## src/rtl/hazard_ctrl_pkg.sv

```systemverilog
// Shared encodings, shadow-entry layout and hazard helper functions
// for the 5-stage MIPS stall/forward controller.
package hazard_ctrl_pkg;

    localparam int RW = 5;
    localparam int TW = 2;

    localparam logic [5:0] OP_RTYPE = 6'h00;
    localparam logic [5:0] OP_J     = 6'h02;
    localparam logic [5:0] OP_JAL   = 6'h03;
    localparam logic [5:0] OP_BEQ   = 6'h04;
    localparam logic [5:0] OP_ADDIU = 6'h09;
    localparam logic [5:0] OP_ORI   = 6'h0d;
    localparam logic [5:0] OP_LUI   = 6'h0f;
    localparam logic [5:0] OP_LW    = 6'h23;
    localparam logic [5:0] OP_SW    = 6'h2b;

    localparam logic [5:0] FN_JR    = 6'h08;
    localparam logic [5:0] FN_MFHI  = 6'h10;
    localparam logic [5:0] FN_MTHI  = 6'h11;
    localparam logic [5:0] FN_MFLO  = 6'h12;
    localparam logic [5:0] FN_MTLO  = 6'h13;
    localparam logic [5:0] FN_MULT  = 6'h18;
    localparam logic [5:0] FN_MULTU = 6'h19;
    localparam logic [5:0] FN_DIV   = 6'h1a;
    localparam logic [5:0] FN_DIVU  = 6'h1b;
    localparam logic [5:0] FN_ADDU  = 6'h21;
    localparam logic [5:0] FN_SUBU  = 6'h23;
    localparam logic [5:0] FN_SLT   = 6'h2a;

    localparam logic [1:0] FD_RF     = 2'd0;
    localparam logic [1:0] FD_EM_ALU = 2'd1;
    localparam logic [1:0] FD_EM_PC8 = 2'd2;
    localparam logic [1:0] FD_MW     = 2'd3;

    localparam logic [1:0] FE_REG    = 2'd0;
    localparam logic [1:0] FE_EM_ALU = 2'd1;
    localparam logic [1:0] FE_MW     = 2'd2;

    localparam logic [TW-1:0] TUSE_0 = 2'd0;
    localparam logic [TW-1:0] TUSE_1 = 2'd1;
    localparam logic [TW-1:0] TUSE_2 = 2'd2;
    localparam logic [TW-1:0] TNEW_0 = 2'd0;
    localparam logic [TW-1:0] TNEW_1 = 2'd1;
    localparam logic [TW-1:0] TNEW_2 = 2'd2;

    localparam logic [RW-1:0] REG_ZERO = 5'd0;
    localparam logic [RW-1:0] REG_RA   = 5'd31;

    typedef enum logic [1:0] {
        MD_MULT  = 2'd0,
        MD_MULTU = 2'd1,
        MD_DIV   = 2'd2,
        MD_DIVU  = 2'd3
    } md_op_e;

    typedef struct packed {
        logic          use_rs;
        logic          use_rt;
        logic [TW-1:0] tuse_rs;
        logic [TW-1:0] tuse_rt;
        logic [RW-1:0] wa;
        logic [TW-1:0] tnew;
        logic          is_md;
        logic          md_go;
        md_op_e        md_op;
        logic          is_jal;
        logic          is_lw;
    } dec_t;

    // rs/rt are stored only when the instruction actually reads them
    typedef struct packed {
        logic [RW-1:0] rs;
        logic [RW-1:0] rt;
        logic [RW-1:0] wa;
        logic [TW-1:0] tnew;
        logic          is_lw;
        logic          is_jal;
        logic          md_go;
        md_op_e        md_op;
    } shadow_t;

    localparam shadow_t BUBBLE = '0;

    function automatic logic src_stall(
        input logic [RW-1:0] src,
        input logic [TW-1:0] tuse,
        input shadow_t       e,
        input shadow_t       m
    );
        if (src == REG_ZERO) return 1'b0;
        if (e.wa == src) return e.tnew > tuse;
        if (m.wa == src) return m.tnew > tuse;
        return 1'b0;
    endfunction

    function automatic logic [1:0] fwd_d_sel(
        input logic [RW-1:0] src,
        input shadow_t       e,
        input shadow_t       m,
        input shadow_t       w
    );
        if (src == REG_ZERO) return FD_RF;
        if (e.wa == src) return FD_RF;
        if (m.wa == src) begin
            if (m.tnew != TNEW_0) return FD_RF;
            return m.is_jal ? FD_EM_PC8 : FD_EM_ALU;
        end
        if (w.wa == src) return FD_MW;
        return FD_RF;
    endfunction

    function automatic logic [1:0] fwd_e_sel(
        input logic [RW-1:0] src,
        input shadow_t       m,
        input shadow_t       w
    );
        if (src == REG_ZERO) return FE_REG;
        if (m.wa == src) return (m.tnew == TNEW_0) ? FE_EM_ALU : FE_REG;
        if (w.wa == src) return FE_MW;
        return FE_REG;
    endfunction

endpackage

```

## src/rtl/hazard_decode.sv

```systemverilog
// Combinational op/funct decode into operand use times, write address,
// result-ready time and multiply/divide class.
module hazard_decode
    import hazard_ctrl_pkg::*;
(
    input  logic [5:0]    op_i,
    input  logic [5:0]    funct_i,
    input  logic [RW-1:0] rt_i,
    input  logic [RW-1:0] rd_i,
    output dec_t          dec_o
);

    logic r;

    always_comb begin
        dec_o = '0;
        r = (op_i == OP_RTYPE);
        unique case (1'b1)
            r && (funct_i == FN_ADDU || funct_i == FN_SUBU ||
                  funct_i == FN_SLT): begin
                dec_o.use_rs  = 1'b1;
                dec_o.use_rt  = 1'b1;
                dec_o.tuse_rs = TUSE_1;
                dec_o.tuse_rt = TUSE_1;
                dec_o.wa      = rd_i;
                dec_o.tnew    = TNEW_1;
            end
            r && (funct_i == FN_JR): begin
                dec_o.use_rs  = 1'b1;
                dec_o.tuse_rs = TUSE_0;
            end
            r && (funct_i == FN_MULT || funct_i == FN_MULTU ||
                  funct_i == FN_DIV  || funct_i == FN_DIVU): begin
                dec_o.use_rs  = 1'b1;
                dec_o.use_rt  = 1'b1;
                dec_o.tuse_rs = TUSE_1;
                dec_o.tuse_rt = TUSE_1;
                dec_o.is_md   = 1'b1;
                dec_o.md_go   = 1'b1;
                dec_o.md_op   = md_op_e'(funct_i[1:0]);
            end
            r && (funct_i == FN_MFHI || funct_i == FN_MFLO): begin
                dec_o.wa    = rd_i;
                dec_o.tnew  = TNEW_1;
                dec_o.is_md = 1'b1;
            end
            r && (funct_i == FN_MTHI || funct_i == FN_MTLO): begin
                dec_o.use_rs  = 1'b1;
                dec_o.tuse_rs = TUSE_1;
                dec_o.is_md   = 1'b1;
            end
            (op_i == OP_ORI || op_i == OP_ADDIU): begin
                dec_o.use_rs  = 1'b1;
                dec_o.tuse_rs = TUSE_1;
                dec_o.wa      = rt_i;
                dec_o.tnew    = TNEW_1;
            end
            (op_i == OP_LUI): begin
                dec_o.wa   = rt_i;
                dec_o.tnew = TNEW_1;
            end
            (op_i == OP_LW): begin
                dec_o.use_rs  = 1'b1;
                dec_o.tuse_rs = TUSE_1;
                dec_o.wa      = rt_i;
                dec_o.tnew    = TNEW_2;
                dec_o.is_lw   = 1'b1;
            end
            (op_i == OP_SW): begin
                dec_o.use_rs  = 1'b1;
                dec_o.use_rt  = 1'b1;
                dec_o.tuse_rs = TUSE_1;
                dec_o.tuse_rt = TUSE_2;
            end
            (op_i == OP_BEQ): begin
                dec_o.use_rs  = 1'b1;
                dec_o.use_rt  = 1'b1;
                dec_o.tuse_rs = TUSE_0;
                dec_o.tuse_rt = TUSE_0;
            end
            (op_i == OP_JAL): begin
                dec_o.wa     = REG_RA;
                dec_o.tnew   = TNEW_0;
                dec_o.is_jal = 1'b1;
            end
            default: ;
        endcase
    end

endmodule

```

## src/rtl/hazard_ctrl.sv

```systemverilog
// Stall/forward controller: shadow E/M/W destination pipeline plus the
// multiply/divide busy sequencer.
module hazard_ctrl
    import hazard_ctrl_pkg::*;
#(
    parameter int unsigned MULT_CYC = 5,
    parameter int unsigned DIV_CYC  = 10
) (
    input  logic          clk,
    input  logic          rst_n,
    input  logic [5:0]    d_op,
    input  logic [5:0]    d_funct,
    input  logic [RW-1:0] d_rs,
    input  logic [RW-1:0] d_rt,
    input  logic [RW-1:0] d_rd,
    output logic          stall,
    output logic [1:0]    fwd_d_rs,
    output logic [1:0]    fwd_d_rt,
    output logic [1:0]    fwd_e_rs,
    output logic [1:0]    fwd_e_rt,
    output logic          fwd_m_rt,
    output logic          md_start,
    output logic [1:0]    md_op,
    output logic          md_busy
);

    localparam int unsigned CMAX = (MULT_CYC > DIV_CYC) ? MULT_CYC : DIV_CYC;
    localparam int CW = $clog2(CMAX + 1);

    dec_t          dec;
    shadow_t       e_q, m_q, w_q;
    shadow_t       e_d, m_d, w_d;
    logic [CW-1:0] cnt_q, cnt_d;
    logic [RW-1:0] src_rs, src_rt;
    logic          dep_stall, md_stall;
    logic          unused_w;

    hazard_decode u_dec (
        .op_i    (d_op),
        .funct_i (d_funct),
        .rt_i    (d_rt),
        .rd_i    (d_rd),
        .dec_o   (dec)
    );

    // Only WA of the W entry feeds any decision
    assign unused_w = ^w_q;

    always_comb begin
        src_rs = dec.use_rs ? d_rs : REG_ZERO;
        src_rt = dec.use_rt ? d_rt : REG_ZERO;

        md_start = e_q.md_go;
        md_busy  = (cnt_q != '0);
        md_op    = md_start ? e_q.md_op : 2'b00;

        dep_stall = src_stall(src_rs, dec.tuse_rs, e_q, m_q) |
                    src_stall(src_rt, dec.tuse_rt, e_q, m_q);
        md_stall  = dec.is_md & (md_busy | md_start);
        stall     = dep_stall | md_stall;

        fwd_d_rs = fwd_d_sel(src_rs, e_q, m_q, w_q);
        fwd_d_rt = fwd_d_sel(src_rt, e_q, m_q, w_q);
        fwd_e_rs = fwd_e_sel(e_q.rs, m_q, w_q);
        fwd_e_rt = fwd_e_sel(e_q.rt, m_q, w_q);
        fwd_m_rt = (m_q.rt != REG_ZERO) && (m_q.rt == w_q.wa);

        e_d = BUBBLE;
        if (!stall) begin
            e_d.rs     = src_rs;
            e_d.rt     = src_rt;
            e_d.wa     = dec.wa;
            e_d.tnew   = dec.tnew;
            e_d.is_lw  = dec.is_lw;
            e_d.is_jal = dec.is_jal;
            e_d.md_go  = dec.md_go;
            e_d.md_op  = dec.md_op;
        end

        m_d = e_q;
        m_d.tnew = (e_q.tnew == TNEW_0) ? TNEW_0 : e_q.tnew - TNEW_1;
        w_d = m_q;

        cnt_d = cnt_q;
        if (md_start) begin
            if (e_q.md_op == MD_DIV || e_q.md_op == MD_DIVU)
                cnt_d = CW'(DIV_CYC);
            else
                cnt_d = CW'(MULT_CYC);
        end else if (md_busy) begin
            cnt_d = cnt_q - CW'(1);
        end
    end

    always_ff @(posedge clk or negedge rst_n) begin
        if (!rst_n) begin
            e_q   <= BUBBLE;
            m_q   <= BUBBLE;
            w_q   <= BUBBLE;
            cnt_q <= '0;
        end else begin
            e_q   <= e_d;
            m_q   <= m_d;
            w_q   <= w_d;
            cnt_q <= cnt_d;
        end
    end

endmodule

```

## config.mk

```make
export PLATFORM = ihp-sg13g2
export DESIGN_NAME = hazard_ctrl
export DESIGN_NICKNAME = d
export VERILOG_FILES = /design/src/rtl/hazard_ctrl_pkg.sv /design/src/rtl/hazard_decode.sv /design/src/rtl/hazard_ctrl.sv
export SDC_FILE = /design/constraint.sdc
export NUM_CORES = 1
export LEC_CHECK = 0
export ABC_AREA = 1
export BUFFER_PORTS_ARGS = -buffer_cell sg13g2_buf_2
export CAP_MARGIN = 20
export CORE_MARGIN = 24
export CORE_UTILIZATION = 59
export CTS_BUF_LIST = sg13g2_buf_2 sg13g2_buf_4 sg13g2_buf_8
export DETAILED_ROUTE_END_ITERATION = 8
export PLACE_DENSITY = 0.83
export SLEW_MARGIN = 20
export SYNTH_ARGS = -nofsm -noshare
export SYNTH_HDL_FRONTEND = slang
export SYNTH_SLANG_ARGS = --single-unit
```

## constraint.sdc

```tcl
create_clock -name clk -period 2.2 [get_ports clk]
set_clock_uncertainty 0.05 [all_clocks]
set_input_delay 0 -clock clk [delete_from_list [all_inputs] [get_ports clk]]
set_output_delay 0 -clock clk [all_outputs]
set_load 0.01 [all_outputs]
```

**Yosys cells after proc, flatten, opt, wreduce, memory -nomap -nowiden**

Cells that the tools add are included.

- Register bits after elaboration: 43

- Bitwise logic cells: 4
- Add/sub/neg operators: 2
- Eq/ne operators: 32
- Reductions and logical operators: 33
- Mux-type cells: 102
- Order comparisons: 4

Operator list:

| operator | count |
|---|---|
| 2-bit two-way mux | 35 |
| 1-bit two-way mux | 58 |
| 5-bit == test | 11 |
| 6-bit by 5-bit == test with 1-bit output (second input constant) | 8 |
| 6-bit == test (second input constant) | 5 |
| 7-bit case mux with 4 select lines | 1 |
| 6-bit by 4-bit == test with 1-bit output (second input constant) | 4 |
| 22-bit two-way mux | 1 |
| 5-bit zero test | 4 |
| 4-bit two-way mux | 3 |
| 5-bit two-way mux | 2 |
| 1-bit logical OR | 9 |
| 2-bit greater-than comparator | 4 |
| 8-bit OR reduction | 1 |
| 6-bit by 2-bit == test with 1-bit output (second input constant) | 1 |
| 6-bit by 3-bit == test with 1-bit output (second input constant) | 1 |
| 1-bit logical AND | 6 |
| 6-bit zero test | 1 |
| 2-bit OR reduction | 3 |
| 6-bit OR reduction | 1 |
| 5-bit nonzero test | 1 |
| 2-bit == test (second input constant) | 2 |
| 2-bit zero test | 2 |
| 2-bit case mux with 2 select lines | 1 |
| 9 further kinds | 12 |

**Logic depth before layout (Yosys ltp)**

Gate-level depths: netlist (run 1).

- Depth after elaboration: 20
- Depth in mapped cells: 19

**Cells and area by module**

From an unflattened synthesis (run 1), not the netlist that was laid out.

- Cell total of the unflattened synthesis: 361
- Area total of the unflattened synthesis: 5268.8 µm²

By module, submodules not included:

| module | cells each | sequential area each (µm²) | times used | area each (µm²) |
|---|---|---|---|---|
| hazard_ctrl | 275 | 2106.5 | 1 | 4584.8 |
| hazard_decode | 86 | 0.0 | 1 | 684.0 |

**Least setup slack after synthesis (run 1)**

Ideal clock, no wire load.

- Path kind: in2reg
- Start: in d_op[5]
- End: reg e_q[19] (netlist bit)
- Arrival: 1.374 ns
- Setup slack: 0.655 ns
- Path buffers: 2
- Required time: 2.029 ns
- Cell stages on the path: 18
- Cell sequence: nor2_2 -> nand2_2 -> nor3_2 -> nand3_1 -> nand2_2 -> nor2_2 -> nand2_2 -> buf_8 -> nand2_2 -> xnor2_1 -> nor2_2 -> nand3_1 -> nand2_2 -> nand2_2 -> nand2_2 -> nand2_2 -> buf_8 -> nor2_2

RTL lines:

| element | line | text |
|---|---|---|
| from (decl) | hazard_ctrl.sv:11 | `input logic [5:0] d_op,` |
| to (signal assigned) | hazard_ctrl.sv:97 | `e_q <= BUBBLE;` |
| to (signal assigned) | hazard_ctrl.sv:102 | `e_q <= e_d;` |
| to (decl) | hazard_ctrl.sv:31 | `shadow_t e_q, m_q, w_q;` |

**Worst setup path in the final report (run 1)**

- Start: in d_op[5]
- End: out stall

- Longest elaborated chain between the ends: 14
- Elaborated cells on any way between the ends: 59
- Classes of those cells: order compare: 4; eq/ne: 9; mux: 29; bitwise: 3; reduce/logical: 14

Ends and longest elaborated chain:

| element | line | text |
|---|---|---|
| 6-bit by 4-bit == test with 1-bit output / 6-bit zero test (equally long branches) | hazard_decode.sv:52, hazard_decode.sv:17 |  |
| 1-bit logical OR (tied with other cells) | hazard_decode.sv:52 | `(op_i == OP_ORI \|\| op_i == OP_ADDIU): begin` |
| 8-bit OR reduction (no line) / 4-bit OR reduction (equally long branches) | n/a |  |
| 1-bit two-way mux | hazard_decode.sv:18 | `unique case (1'b1)` |
| 5-bit two-way mux, on equally long branches | hazard_ctrl.sv:50, hazard_ctrl.sv:51 |  |
| 5-bit == test | hazard_ctrl_pkg.sv:93 | `if (m.wa == src) return m.tnew > tuse;` |
| 1-bit two-way mux (2 in series) | hazard_ctrl_pkg.sv:93 |  |
| 1-bit two-way mux | hazard_ctrl_pkg.sv:92 | `if (e.wa == src) return e.tnew > tuse;` |
| 1-bit two-way mux | hazard_ctrl_pkg.sv:94 | `return 1'b0;` |
| 1-bit two-way mux | hazard_ctrl_pkg.sv:93 |  |
| 1-bit two-way mux | hazard_ctrl_pkg.sv:92 |  |
| 1-bit bitwise OR | hazard_ctrl.sv:57 | `dep_stall = src_stall(src_rs, dec.tuse_rs, e_q, m_q) \|` |
| 1-bit bitwise OR (*) | hazard_ctrl.sv:60 | `stall = dep_stall \| md_stall;` |
| to (decl) | hazard_ctrl.sv:16 | `output logic stall,` |

Every way passes the cells marked *; elsewhere a longest branch is shown, timed or not. The select of a mux whose other input is x is not followed.

==> results by stage, run 1 <==
Clock tree:
- The clock reaches the later pin of the worst-skew pair after 0.23 ns.
- Clock tree synthesis inserted a total of 9 buffers.
- The root buffer cell is sg13g2_buf_4.
- CTS built an H-tree with a depth of 3.
- TritonCTS built the clock tree.
- After clock tree synthesis, the clock-pin slew on the worst setup and hold paths is approximately 0.05 ns.
- The number of sinks driven by the clock tree is 43.
- The number of buffers between clock root and the deepest sink is 2.

Timing:
- The final count of hold timing violations was 0.
- The max-slew violation total from the final report is 0.
- The normalized max-slew margin is about four fifths.
- The max-fanout violation count is 0.
- The worst path in the final design needs a cycle of 2.005 ns, including I/O delays and setup.
- The final critical-path share of the clock period is between 90% and 100%.
- Setup violations remaining at the end of the flow were counted as 0.
- The maximum frequency from static timing analysis is about 500 MHz.
- Setup repair after global routing left no endpoint under its margin.
- Adding up every negative setup slack in the final design gives 0 ns.
- At the pin with the least slew margin, the transition time is 0.4963 ns.

Routing:
- The detail-routed net length per standard cell is 23.80 microns.
- The detailed router finished its first iteration with between 200 and 250 violations.
- For this block, wires on Metal2 add up to between 5 and 6 mm.
- The total vias in the final route is between 2000 and 3000.
- The total length of routed Metal3 wires is 4.106 mm.
- In the routed design, unresolved DRC markers number 0.
- Detailed routing placed a total of 539 microns of wire on Metal4.
- The post-detailed-routing wire length is around 10 mm.
- The detailed-router iteration count before antenna repair is 4.
- The remaining antenna violation count after routing is 0.
- Using the TritonRoute via totals, the vias-per-cell ratio works out to a little under 6.

Synthesis:
- The count of distinct cell types in the synthesized netlist is 27.
- The sequential area share after synthesis is between 40% and 50%.
- The fraction of synthesized area in multiplexers is 0%.
- Summing the areas of all compound-gate instances in the mapped netlist gives 7.265% of the synthesized area.
- The flip-flop and latch count after synthesis is between 40 and 50.
- Of the total synthesized cell area, the portion taken by AND, OR, NAND and NOR gates is 32.55%.
- For this run, the number of Yosys warnings is 1.
- Among all flip-flop cells after synthesis, the most frequent one is sg13g2_dfrbpq_1.
- Summing the areas of all xor and xnor instances in the mapped netlist gives between 10% and 20% of the synthesized area.
- The mean area per synthesized cell is around 14 sq um.
- The post-synthesis instance total is 337.
- Counting every net in the synthesized netlist gives between 300 and 400.
- The area of the mapped netlist is about 0.0048 sq mm.
- The dominant combinational cell family by area after synthesis is simple AND/OR/NAND/NOR gates.

Critical path:
- The number of stages on the worst setup path is 19.
- The endpoint arrival time on the critical path is approximately 2.0 ns.
- The critical path starts at d_op[5].
- The kind of cell with the highest combined delay on the critical path is simple AND/OR/NAND/NOR gates.
- In this run the register-to-register setup slack is 0.62 ns.
- The critical path required time is about 2.2 ns.
- The type of the worst setup path is input pin to output port.
- The category of the worst setup path capture point is an output port.
- STA classifies the critical path startpoint as an input pin.
- The number of cells on the worst reg-to-reg path is 12.
- The number of buffers and inverters on the critical path is 6.
- The endpoint identified for the worst register-to-register timing path is e_q[9]$_DFF_PN0_.
- The cell with the largest stage delay on the worst path is sg13g2_nand3_1.
- The critical-path maximum fanout is 5.
- On the worst path, the slowest cell contributes a delay of between 0.15 and 0.2 ns.
- The termination of the worst setup path is stall.
- The most frequent cell on the critical path is sg13g2_buf_1.
- Traced cell by cell, the critical path runs through buf_2 -> nor2_2 -> nand2_2 -> nor3_2 -> nand3_1 -> buf_1 -> nand3_1 -> buf_1 -> nand2_2 -> nand2_1 -> nand2_1 -> nor2_1 -> nand3_1 -> nand2_1 -> a21oi_2 -> nand2_2 -> buf_1 -> buf_1 -> buf_2.
- The worst register-to-register path begins at e_q[11]$_DFF_PN0_.

Final layout:
- Registers take about 0.0021 sq mm.
- The number of antenna cells inserted is 0.
- Fill cells in the final layout number 340.
- Of the cells placed in the final design, the portion with a size suffix greater than 1 is about a fifth.
- The summed area of non-filler cells in the final layout is 0.005893 sq mm.
- The top cell types in the final layout, fill and taps aside, are 57 x sg13g2_nand2_1, 44 x sg13g2_buf_2, 43 x sg13g2_dfrbpq_1, 40 x sg13g2_inv_1, 31 x sg13g2_nand3_1.
- The most common cell after layout, fill and taps aside is sg13g2_nand2_1.
- The number of nets in the layout is between 400 and 500.
- The area of the multi-input gates is ~0.0025 sq mm.
- The area overhead of the layout relative to synthesis is 21.65%.

Floorplanning:
- For this configuration, the core starts out at a cell density of between 60% and 70%.
- From bottom edge to top edge, the die measures approximately 140 microns.
- The standard cell core area is approximately 0.008 sq mm.
- The floorplan die width is roughly 140 microns.
- The cell row count is 23.
- The well-tap cell count is 0.
- During I/O placement, the number of pins put on the boundary was 43.
- The floorplan step defined a die boundary enclosing between 0.015 and 0.02 sq mm.

Power and ir drop:
- Dividing total power by cell area gives a power density of between 200 and 300 mW/mm^2.
- The worst ir drop on vdd is about 2800 uV.
- The static power due to leakage is 0.1638 uW.

Min path:
- The depth of the worst hold-timing path is 3.
- The worst min-delay path class is input pin to flip-flop.

Job:
- The count of max-cap constraint violations is 0.

Placement:
- The final weighted congestion in routability-driven placement is 0.4994.
- The wire-length estimate of the detail-placed layout is approximately 7.5 mm.
- During placement, the flow inserted port buffers numbering 42.
- The post-placement cell area is between 0.005 and 0.006 sq mm.

Global route:
- The number of global-route vias before repair is around 2400.
- Entering global routing, the biggest net connects 9 pins.
- The global-route congestion overflow total is 0.
- The number of antenna violations at the first check in global routing is 0.
- The first global-routing pass estimated about 16 mm of wire.
- The overall global routing resource usage is under 10%.

Run status:
- The run finished with clean final reports.
[sequential cells by signal, indices dropped and copies added (netlist names)]
name and cells:
md_start 1, e_q 20, m_q 13, cnt_q 4, w_q 5
[per-layer routing]
metal   GRT usage [%]  vias up  share of wire (%)
Metal5              0        -               0.35
Metal4         0.2146        2                5.2
Metal3          10.13       84                 40
Metal2          20.36     1137                 55
Metal1              -     1333                  -
[worst reg2reg max path, stage by stage (launching register included)]
cell and delay [ns]:
sg13g2_dfrbpq_1 0.22, sg13g2_inv_1 0.06, sg13g2_nand3_1 0.05, sg13g2_nand2_1 0.05, sg13g2_nor2_1 0.07, sg13g2_nand3_1 0.14
sg13g2_nand2_2 0.08, sg13g2_nand2_2 0.06, sg13g2_a21oi_2 0.08, sg13g2_nand2_2 0.06, sg13g2_buf_4 0.10, sg13g2_a21oi_1 0.07
sg13g2_dlygate4sd3_1 0.38
[cells by family (layout without fill, tap and decap cells)]
logic type             count (synthesis)  after routing
buffers and inverters                 41            139
XOR/XNOR                              36             36
AND/OR/NAND/NOR                      179            179
flip-flops                            43             43
AO/OA/AOI/OAI                         38             38
[cell type report]
cell class | count | area share [%]
multi-input combinational | 253 | 41.72
inverter | 37 | 3.541
clock buffer | 9 | 2.217
sequential | 43 | 35.75
clock inverter | 5 | 0.4618
timing repair buffer | 88 | 16.32
[metrics by stage]
stage          cells  power, uW  utilization [%]  hold WS [ns]  setup slack, ns
3_5_place_dp     387       1370            66.74        0.1102           0.1440
5_1_grt          435       1783            75.12       0.06558          0.01912
3_3_place_gp     387       1359            66.74        0.1105           0.2253
4_1_cts          427       1718            74.17       0.02681          0.03111
2_1_floorplan    337       1287                -       0.04013           0.6547
6_report         435       1716            75.12       0.05768           0.1954
[synthesized netlist by cell type, types with 3 or more instances]
| library cell | instances | area (sq um) |
|---|---|---|
| sg13g2_xor2_1 | 9 | 130.6 |
| sg13g2_inv_1 | 35 | 190.5 |
| sg13g2_nand3_1 | 31 | 281.2 |
| sg13g2_o21ai_1 | 13 | 117.9 |
| sg13g2_nor3_1 | 7 | 63.50 |
| sg13g2_a21oi_1 | 23 | 208.7 |
| sg13g2_xnor2_1 | 27 | 391.9 |
| sg13g2_nand2_1 | 59 | 428.2 |
| sg13g2_nor2_1 | 23 | 166.9 |
| sg13g2_nor2b_1 | 4 | 36.29 |
| sg13g2_dfrbpq_1 | 43 | 2107 |
| sg13g2_buf_8 | 3 | 70.76 |
| sg13g2_nor2_2 | 14 | 152.4 |
| sg13g2_nor4_1 | 10 | 108.9 |
| sg13g2_nand2_2 | 16 | 174.2 |
| sg13g2_nand4_1 | 6 | 65.32 |
[repair_timing]
| action | 4_1_cts | 5_1_grt |
|---|---|---|
| endpoints found under the setup margin | 0 | 6 |
| resized for setup | 0 | 5 |
| hold endpoints to repair | 23 | 0 |
| setup buffers | 0 | 8 |
| hold buffers | 26 | 0 |
[power by group]
part / internal [uW] / switching (uW) / total (uW)
registers: 1110 / 26.6 / 1140
logic: 116 / 131 / 248
clock network: 157 / 174 / 331
total: 1380 / 332 / 1720
[worst min-delay path by stage]
stage | from | endpoint
finish | d_op[2] | e_q[5]$_DFF_PN0_
detailed placement | d_funct[1] | e_q[1]$_DFF_PN0_
global placement | d_funct[1] | e_q[1]$_DFF_PN0_
CTS | d_op[2] | e_q[5]$_DFF_PN0_
global route | d_rt[0] | e_q[12]$_DFF_PN0_
floorplan | d_funct[0] | e_q[0]$_DFF_PN0_
Note: power is estimated with default switching activity, not from simulation.
==> run 2: changes to the inputs <==
SETUP_SLACK_MARGIN = 0.3   (was unset)
==> results by stage, run 2 (same netlist as run 1, synthesis figures left out) <==
Run status:
- The run finished with clean final reports.

Routing:
- The total length of routed Metal3 wires is 4.100 mm.
- In this run, the number of DRC markers left after iteration 0 of detailed routing was approximately 220.
- After detailed routing, the number of remaining DRC violations is 0.
- The post-detailed-routing wire length is 10.43 mm.
- Once detail routing completed, the nets flagged for antenna violations numbered 0.
- The detailed-router iteration count before antenna repair is 5.
- The Metal4 routed wirelength is 614 microns.
- The routed layout has ~2600 vias.
- The detail-routed net length per standard cell is 23.93 microns.
- The number of vias per cell after detailed routing is around 6.0.
- The sum of routed wire segments on Metal2 is between 5 and 6 mm.

Final layout:
- The largest registers in the layout are e_q: 20 flops, m_q: 13 flops, w_q: 5 flops.
- The top cell types in the final layout, fill and taps aside, are 56 x sg13g2_nand2_1, 46 x sg13g2_buf_2, 43 x sg13g2_dfrbpq_1, 40 x sg13g2_inv_1, 31 x sg13g2_nand3_1.
- The number of antenna cells inserted is 0.
- The filler cells instantiated in the layout total roughly 330.
- The area growth from synthesis to layout is 21.42%.
- The flip-flop count of the largest register after layout is 20.
- The final layout contains between 400 and 500 nets.
- Summing all non-filler instances in the final layout gives an area of around 0.0059 sq mm.
- The register name with the most flops is e_q.
- The fraction of layout instances using a drive strength above 1 is between 20 and 25%.
- The library cell used most frequently in the layout, excluding fill and tap cells, is sg13g2_nand2_1.

Min path:
- The worst hold path was traced through 4 stages.
- The tightest min-delay check is of the input pin to flip-flop type.

Job:
- The count of max-cap constraint violations is 0.

Power and ir drop:
- The switching portion of total power is between 10% and 20%.
- Summed over all cells, the static leakage comes to 0.1654 uW.
- The clock network is responsible for between 10% and 20% of the overall power.
- Internal power comes to approximately 1400 uW.
- The part of the total power dissipated in combinational logic is roughly 14%.
- In this run the power spent charging and discharging nets is approximately 330 uW.
- The share of total power dissipated in sequential elements is between 60% and 70%.
- Power spread over the standard cell area amounts to 292.1 mW/mm^2.
- The worst ir drop on vdd is around 2500 uV.

Timing:
- Setup violations remaining at the end of the flow were counted as 0.
- The maximum frequency from static timing analysis is approximately 560 MHz.
- The final-layout setup total negative slack is 0 ns.
- The final critical-path share of the clock period is 80.49%.
- Setup repair after global routing left no endpoint under its margin.
- The slew at the pin closest to its max-slew limit is 0.4902 ns.
- The max-slew violation total from the final report is 0.
- The final count of hold timing violations is 0.
- The worst-case hold slack is roughly 0.065 ns.
- The final period demand of the worst path is approximately 1.8 ns.
- The normalized max-slew margin is between 80% and 90%.
- The max-fanout violation count is 0.

Critical path:
- The critical path required time is ~2.2 ns.
- Across all register-to-register paths, the minimum setup slack is approximately 0.84 ns.
- The category of the worst setup path capture point is an output port.
- The depth of the worst register-to-register path is 12.
- The endpoint arrival time on the critical path is roughly 1.7 ns.
- The startpoint type of the worst setup path is an input pin.
- The critical-path maximum fanout is 8.
- The type of the worst setup path is input pin to output port.

Global route:
- The first global-routing pass estimated 15.93 mm of wire.
- Entering global routing, the biggest net connects 9 pins.
- The overall global routing resource usage is under 10%.
- The number of antenna violations at the first check in global routing is 0.
- The number of global-route vias before repair was between 2000 and 2500.
- For this run the aggregate overflow at the end of global routing stands at 0.

Clock tree:
- The CTS buffer count is 9.
- The depth of the CTS H-tree is 3.
- Clock tree synthesis found a total of 43 sinks.
- The clock latency on the worst-skew pair is about 0.23 ns.
- The CTS tree is built.
- CTS placed an instance of sg13g2_buf_4 at the clock tree root.
- After clock tree synthesis, the clock-pin slew on the worst setup and hold paths is 0.05 ns.
- The number of buffers between clock root and the deepest sink is 2.

Floorplanning:
- From left edge to right edge, the die measures 138.6 microns.
- The overall die area is roughly 0.019 sq mm.
- The core region is 0.007845 sq mm.
- The floorplan has 23 rows.
- Measured along the y axis, the die boundary spans 138.6 microns.
- Once the floorplan was initialized, standard cells occupied around three fifths of the core.
- In this run the count of I/O pins placed on the die edge is 43.
- Tap insertion was completed with 0 tapcells.

Placement:
- The count of port buffers added during placement is 42.
- The post-placement cell area is about 0.0052 sq mm.
- The HPWL after detailed placement is between 7 and 8 mm.
- The final weighted congestion in routability-driven placement is 0.4994.
==> run 2: changes by cell type in the layout (fill, tap and decap cells not counted) <==
cell                  before  now
sg13g2_dlygate4sd3_1      26   22
sg13g2_buf_1              17   20
sg13g2_buf_2              44   46
sg13g2_nand2_1            57   56
sg13g2_nand2_2            18   19
sg13g2_nor4_1             10    9
sg13g2_nor4_2              0    1
==> run 2: layout make-up <==
class / count / area [sq um] / share of cell area [%]
Clock buffer: 9 / 130.6 / 2.221
Clock inverter: 5 / 27.22 / 0.4627
Inverter: 37 / 208.7 / 3.547
Sequential cell: 43 / 2107 / 35.81
Multi-Input combinational cell: 253 / 2473 / 42.04
Timing Repair Buffer: 89 / 936.2 / 15.92
==> run 2: per-stage QoR <==
step	util, %	setup slack [ns]	power, uW	std cells
global route	74.98	0.2780	1785	436
floorplan	-	0.6547	1287	337
global placement	66.74	0.2253	1359	387
detailed placement	66.74	0.1440	1370	387
CTS	73.64	0.3106	1717	425
finish	74.98	0.4292	1718	436
==> run 2: repair_timing <==
item                                    in CTS  in global routing
pin swaps                                    1                  7
resized for setup                            3                  6
setup buffers                                2                 11
hold buffers                                22                  0
endpoints found under the setup margin       1                 15
hold endpoints to repair                    23                  0
==> run 2: per-layer routing <==
metal / global-route usage (%) / vias up / part of all wire, %
Metal5: 0 / - / 0
Metal4: 0.09537 / 0 / 5.9
Metal3: 10.30 / 109 / 39
Metal2: 20.41 / 1169 / 55
Metal1: - / 1338 / -
==> run 2: critical path, cell delays in order <==
cell and delay (ns):
sg13g2_buf_2 0.08, sg13g2_nor2_2 0.08, sg13g2_nand2_2 0.08, sg13g2_nor3_2 0.11, sg13g2_buf_1 0.10, sg13g2_nand3_1 0.10
sg13g2_nand2_1 0.07, sg13g2_nor2_2 0.04, sg13g2_nand2_2 0.08, sg13g2_nand2_1 0.19, sg13g2_nand2_1 0.07, sg13g2_nand2_1 0.07
sg13g2_nor2_2 0.06, sg13g2_nand3_1 0.13, sg13g2_nand2_2 0.08, sg13g2_nand2_2 0.06, sg13g2_nand2_2 0.04, sg13g2_nand2_2 0.08
sg13g2_buf_4 0.11, sg13g2_buf_2 0.09
==> run 2: final timing paths <==
path / start / end
setup / recovery: d_op[5] / stall
max in group asynchronous: rst_n / m_q[11]$_DFF_PN0_
hold / removal: d_op[0] / e_q[5]$_DFF_PN0_
setup reg to reg: e_q[11]$_DFF_PN0_ / e_q[21]$_DFF_PN0_
hold reg to reg: e_q[3]$_DFF_PN0_ / m_q[3]$_DFF_PN0_
min in group asynchronous: rst_n / m_q[6]$_DFF_PN0_
==> run 2: power by group through the flow <==
stage	clock network, uW	logic (uW)	registers, uW
2_1_floorplan	0	143	1140
3_3_place_gp	0	208	1150
3_5_place_dp	0	218	1150
4_1_cts	338	241	1140
5_1_grt	366	278	1140
6_report	330	250	1140
==> run 3: changes to the inputs <==
clock period = 1.8 ns   (was 2.2 ns; I/O delays follow)
==> results by stage, run 3 (same netlist as run 1, synthesis figures left out) <==
Routing:
- After detailed routing, the average wire length per cell comes to ~25 microns.
- The detailed-router iteration count before antenna repair is 5.
- The detail route stage leaves a number of antenna-violating nets equal to 0.
- After detailed routing, the number of vias per cell comes to 6.002.
- Detailed routing placed a total of between 4 and 5 mm of wire on Metal3.
- The DRC violations left is 0.
- After detailed routing, the total wire length is approximately 11 mm.
- In this run, the number of DRC markers left after iteration 0 of detailed routing was 359.
- The detailed router placed 2809 vias in this run.
- After detailed routing, the wire length on Metal2 is roughly 6.3 mm.
- The Metal4 routed wirelength is around 990 microns.

Clock tree:
- Counting every sink on the clock net gives 43.
- The root buffer cell is sg13g2_buf_4.
- The depth of the CTS H-tree is 3.
- TritonCTS created 9 clock buffers.
- The CTS tree is built.
- The clock-pin transition on the worst setup and hold timing paths is ~0.04 ns.
- The number of buffers between clock root and the deepest sink is 2.
- At the later pin of the worst-skew pair, clock insertion delay measures between 0.2 and 0.25 ns.

Critical path:
- The kind of cell with the highest combined delay on the critical path is simple AND/OR/NAND/NOR gates.
- Of all nets on the critical path, the largest fanout is 7.
- The total buffers and inverters traversed by the critical path is 8.
- The endpoint arrival time on the critical path is about 1.8 ns.
- For the worst setup path, the data required time is between 1.5 and 2 ns.
- The critical path in this run is classified as input pin to flip-flop.
- The worst setup path is captured at a flip-flop.
- The cell with the largest stage delay on the worst path is sg13g2_nor4_2.
- The signal on the critical path passes through buf_16 -> buf_8 -> nand2b_2 -> nor4_2 -> nor2_2 -> nand3_1 -> buf_2 -> nand2_2 -> buf_2 -> nor2_1 -> nor2_2 -> nand3_1 -> buf_1 -> nand2_1 -> a21oi_2 -> nand2_2 -> buf_8 -> buf_4 -> buf_16 -> nor2_2.
- The startpoint type of the worst setup path is an input pin.
- By instance count, the cell type seen most on the critical path is sg13g2_nor2_2.
- The delay of the slowest cell on the worst path is between 0.15 and 0.2 ns.

Global route:
- Entering global routing, the biggest net connects 9 pins.
- The global-route congestion overflow total is 0.
- The number of antenna violations at the first check in global routing came to 0.
- The overall global routing resource usage is 7.774%.
- The number of global-route vias before repair is around 2600.
- The first global-routing pass estimated approximately 17 mm of wire.

Final layout:
- Compared with the post-synthesis result, the final layout area differs by 32.88%.
- The area of the multi-input gates is about 0.0026 sq mm.
- In the layout the commonest cells are 49 x sg13g2_buf_2, 48 x sg13g2_nand2_1, 43 x sg13g2_dfrbpq_1, 40 x sg13g2_inv_1, 40 x sg13g2_buf_1.
- The fraction of layout instances using a drive strength above 1 is between 20% and 30%.
- 0 antenna diodes ended up in the layout.
- The final layout contains ~500 nets.
- The flip-flop count of the largest register after layout is 20.
- The most common cell after layout, fill and taps aside is sg13g2_buf_2.
- The flip-flop and latch area is between 0.002 and 0.0025 sq mm.
- The largest registers in the layout are e_q: 20 flops, m_q: 13 flops, w_q: 5 flops.
- The count of non-filler cells in the finished layout is around 470.
- The number of fillers in the final layout is approximately 280.
- The register with the most flip-flops in the final layout is e_q.

Floorplanning:
- The overall die area is 0.01921 sq mm.
- In this run the count of I/O pins placed on the die edge is 43.
- From left edge to right edge, the die measures ~140 microns.
- Tap insertion was completed with 0 tapcells.
- The floorplan step defined a core boundary enclosing 0.007845 sq mm.
- The initial core utilization is between 60% and 70%.
- The cell row count is 23.
- Measured along the y axis, the die boundary spans between 100 and 150 microns.

Timing:
- Setup slack on the critical path of the routed design comes to around 0.080 ns.
- The slew at the pin closest to its max-slew limit is between 0.5 and 0.6 ns.
- The normalized max-slew margin is between 70 and 80%.
- The max-slew violation total from the final report is 0.
- After layout, the minimum clock period comes to 1.720 ns.
- Setup repair after global routing could not meet its margin everywhere.
- The setup-violating endpoint count in the final report is 0.
- The final count of hold timing violations is 0.
- Dividing the final minimum period by the clock period gives 95.58%.
- The maximum frequency from static timing analysis is roughly 580 MHz.
- The max-fanout violation count is 0.

Min path:
- The worst min-delay path class is input pin to flip-flop.

Job:
- Max-cap violations in this run came to 0.

Run status:
- The flow ran to the end, and the final reports show no timing, DRC or antenna violations.

Placement:
- The pre-CTS worst setup slack is ~0.02 ns.
- The final weighted congestion in routability-driven placement is between 0.5 and 0.6.
- Once detailed placement completed, the half-perimeter wirelength came to 7.500 mm.
- The count of port buffers added during placement is 42.
- The instance count after placement with tap cells included is 404.

Power and ir drop:
- The worst ir drop on vdd is 3821 uV.
- Summed over all cells, the static leakage comes to approximately 0.15 uW.
- Dividing total power by cell area gives a power density of around 330 mW/mm^2.
==> run 3: changes by cell type in the layout (fill, tap and decap cells not counted), sizes merged <==
cell,change
dlygate4sd3,-2
buf,+34
==> run 3: where the power goes <==
part | total, uW | switching (uW) | internal (uW)
logic | 358 | 179 | 179
clock network | 399 | 207 | 192
registers | 1390 | 31.8 | 1360
==> run 3: path summary, 6_finish.rpt <==
check / startpoint / end / slack (ns) / cells after the start
min reg2reg: e_q[3]$_DFF_PN0_ / m_q[3]$_DFF_PN0_ / 0.17 / 0
max reg2reg: e_q[10]$_DFF_PN0_ / e_q[14]$_DFF_PN0_ / 0.40 / 13
min in group asynchronous: rst_n / w_q[7]$_DFF_PN0_ / 0.29 / 2
min: d_rs[3] / e_q[20]$_DFF_PN0_ / 0.05 / 5
max in group asynchronous: rst_n / m_q[8]$_DFF_PN0_ / 0.88 / 4
max: d_op[4] / e_q[14]$_DFF_PN0_ / 0.08 / 20
==> run 3: through the flow <==
| step | setup TNS [ns] | total power [uW] | area (sq um) | util [%] | hold WS, ns |
|---|---|---|---|---|---|
| 2_1_floorplan | 0 | 1573 | 4844 | - | 0.04013 |
| 3_3_place_gp | 0 | 1669 | 5376 | 68.52 | 0.1117 |
| 3_5_place_dp | 0 | 1676 | 5376 | 68.52 | 0.1124 |
| 4_1_cts | 0 | 2126 | 6245 | 79.60 | 0.02658 |
| 5_1_grt | -0.09592 | 2234 | 6437 | 82.05 | 0.03412 |
| 6_report | 0 | 2148 | 6437 | 82.05 | 0.05382 |
==> run 3: area by class of cell <==
class | instances | share of cell area, %
multi-input combinational | 253 | 39.91
clock inverter | 5 | 0.4228
timing repair buffer | 121 | 21.62
inverter | 37 | 3.298
sequential | 43 | 32.72
clock buffer | 9 | 2.029
==> run 3: timing repair <==
item | 4_1_cts | 5_1_grt
gates resized for setup | 30 | 23
pin swaps | 19 | 25
hold endpoints to repair | 15 | 0
setup endpoints to repair | 14 | 25
hold buffers | 20 | 0
setup buffers | 23 | 7
==> run 3: worst reg2reg max path, stage by stage (launching register included) <==
cell and delay (ns):
sg13g2_dfrbpq_1 0.21, sg13g2_inv_1 0.06, sg13g2_nand3_1 0.05, sg13g2_nand2_1 0.08
sg13g2_nor2_2 0.08, sg13g2_nand3_1 0.18, sg13g2_nand2_2 0.07, sg13g2_nand2_2 0.06
sg13g2_a21oi_2 0.08, sg13g2_nand2_2 0.08, sg13g2_buf_8 0.09, sg13g2_buf_4 0.08
sg13g2_buf_16 0.08, sg13g2_nor2_2 0.04
==> run 3: routing by layer <==
metal   global-route usage (%)  share of wire [%]
Metal4                  0.5246                8.6
Metal2                   21.29                 54
Metal3                   10.62                 37
Metal5                       0                  0
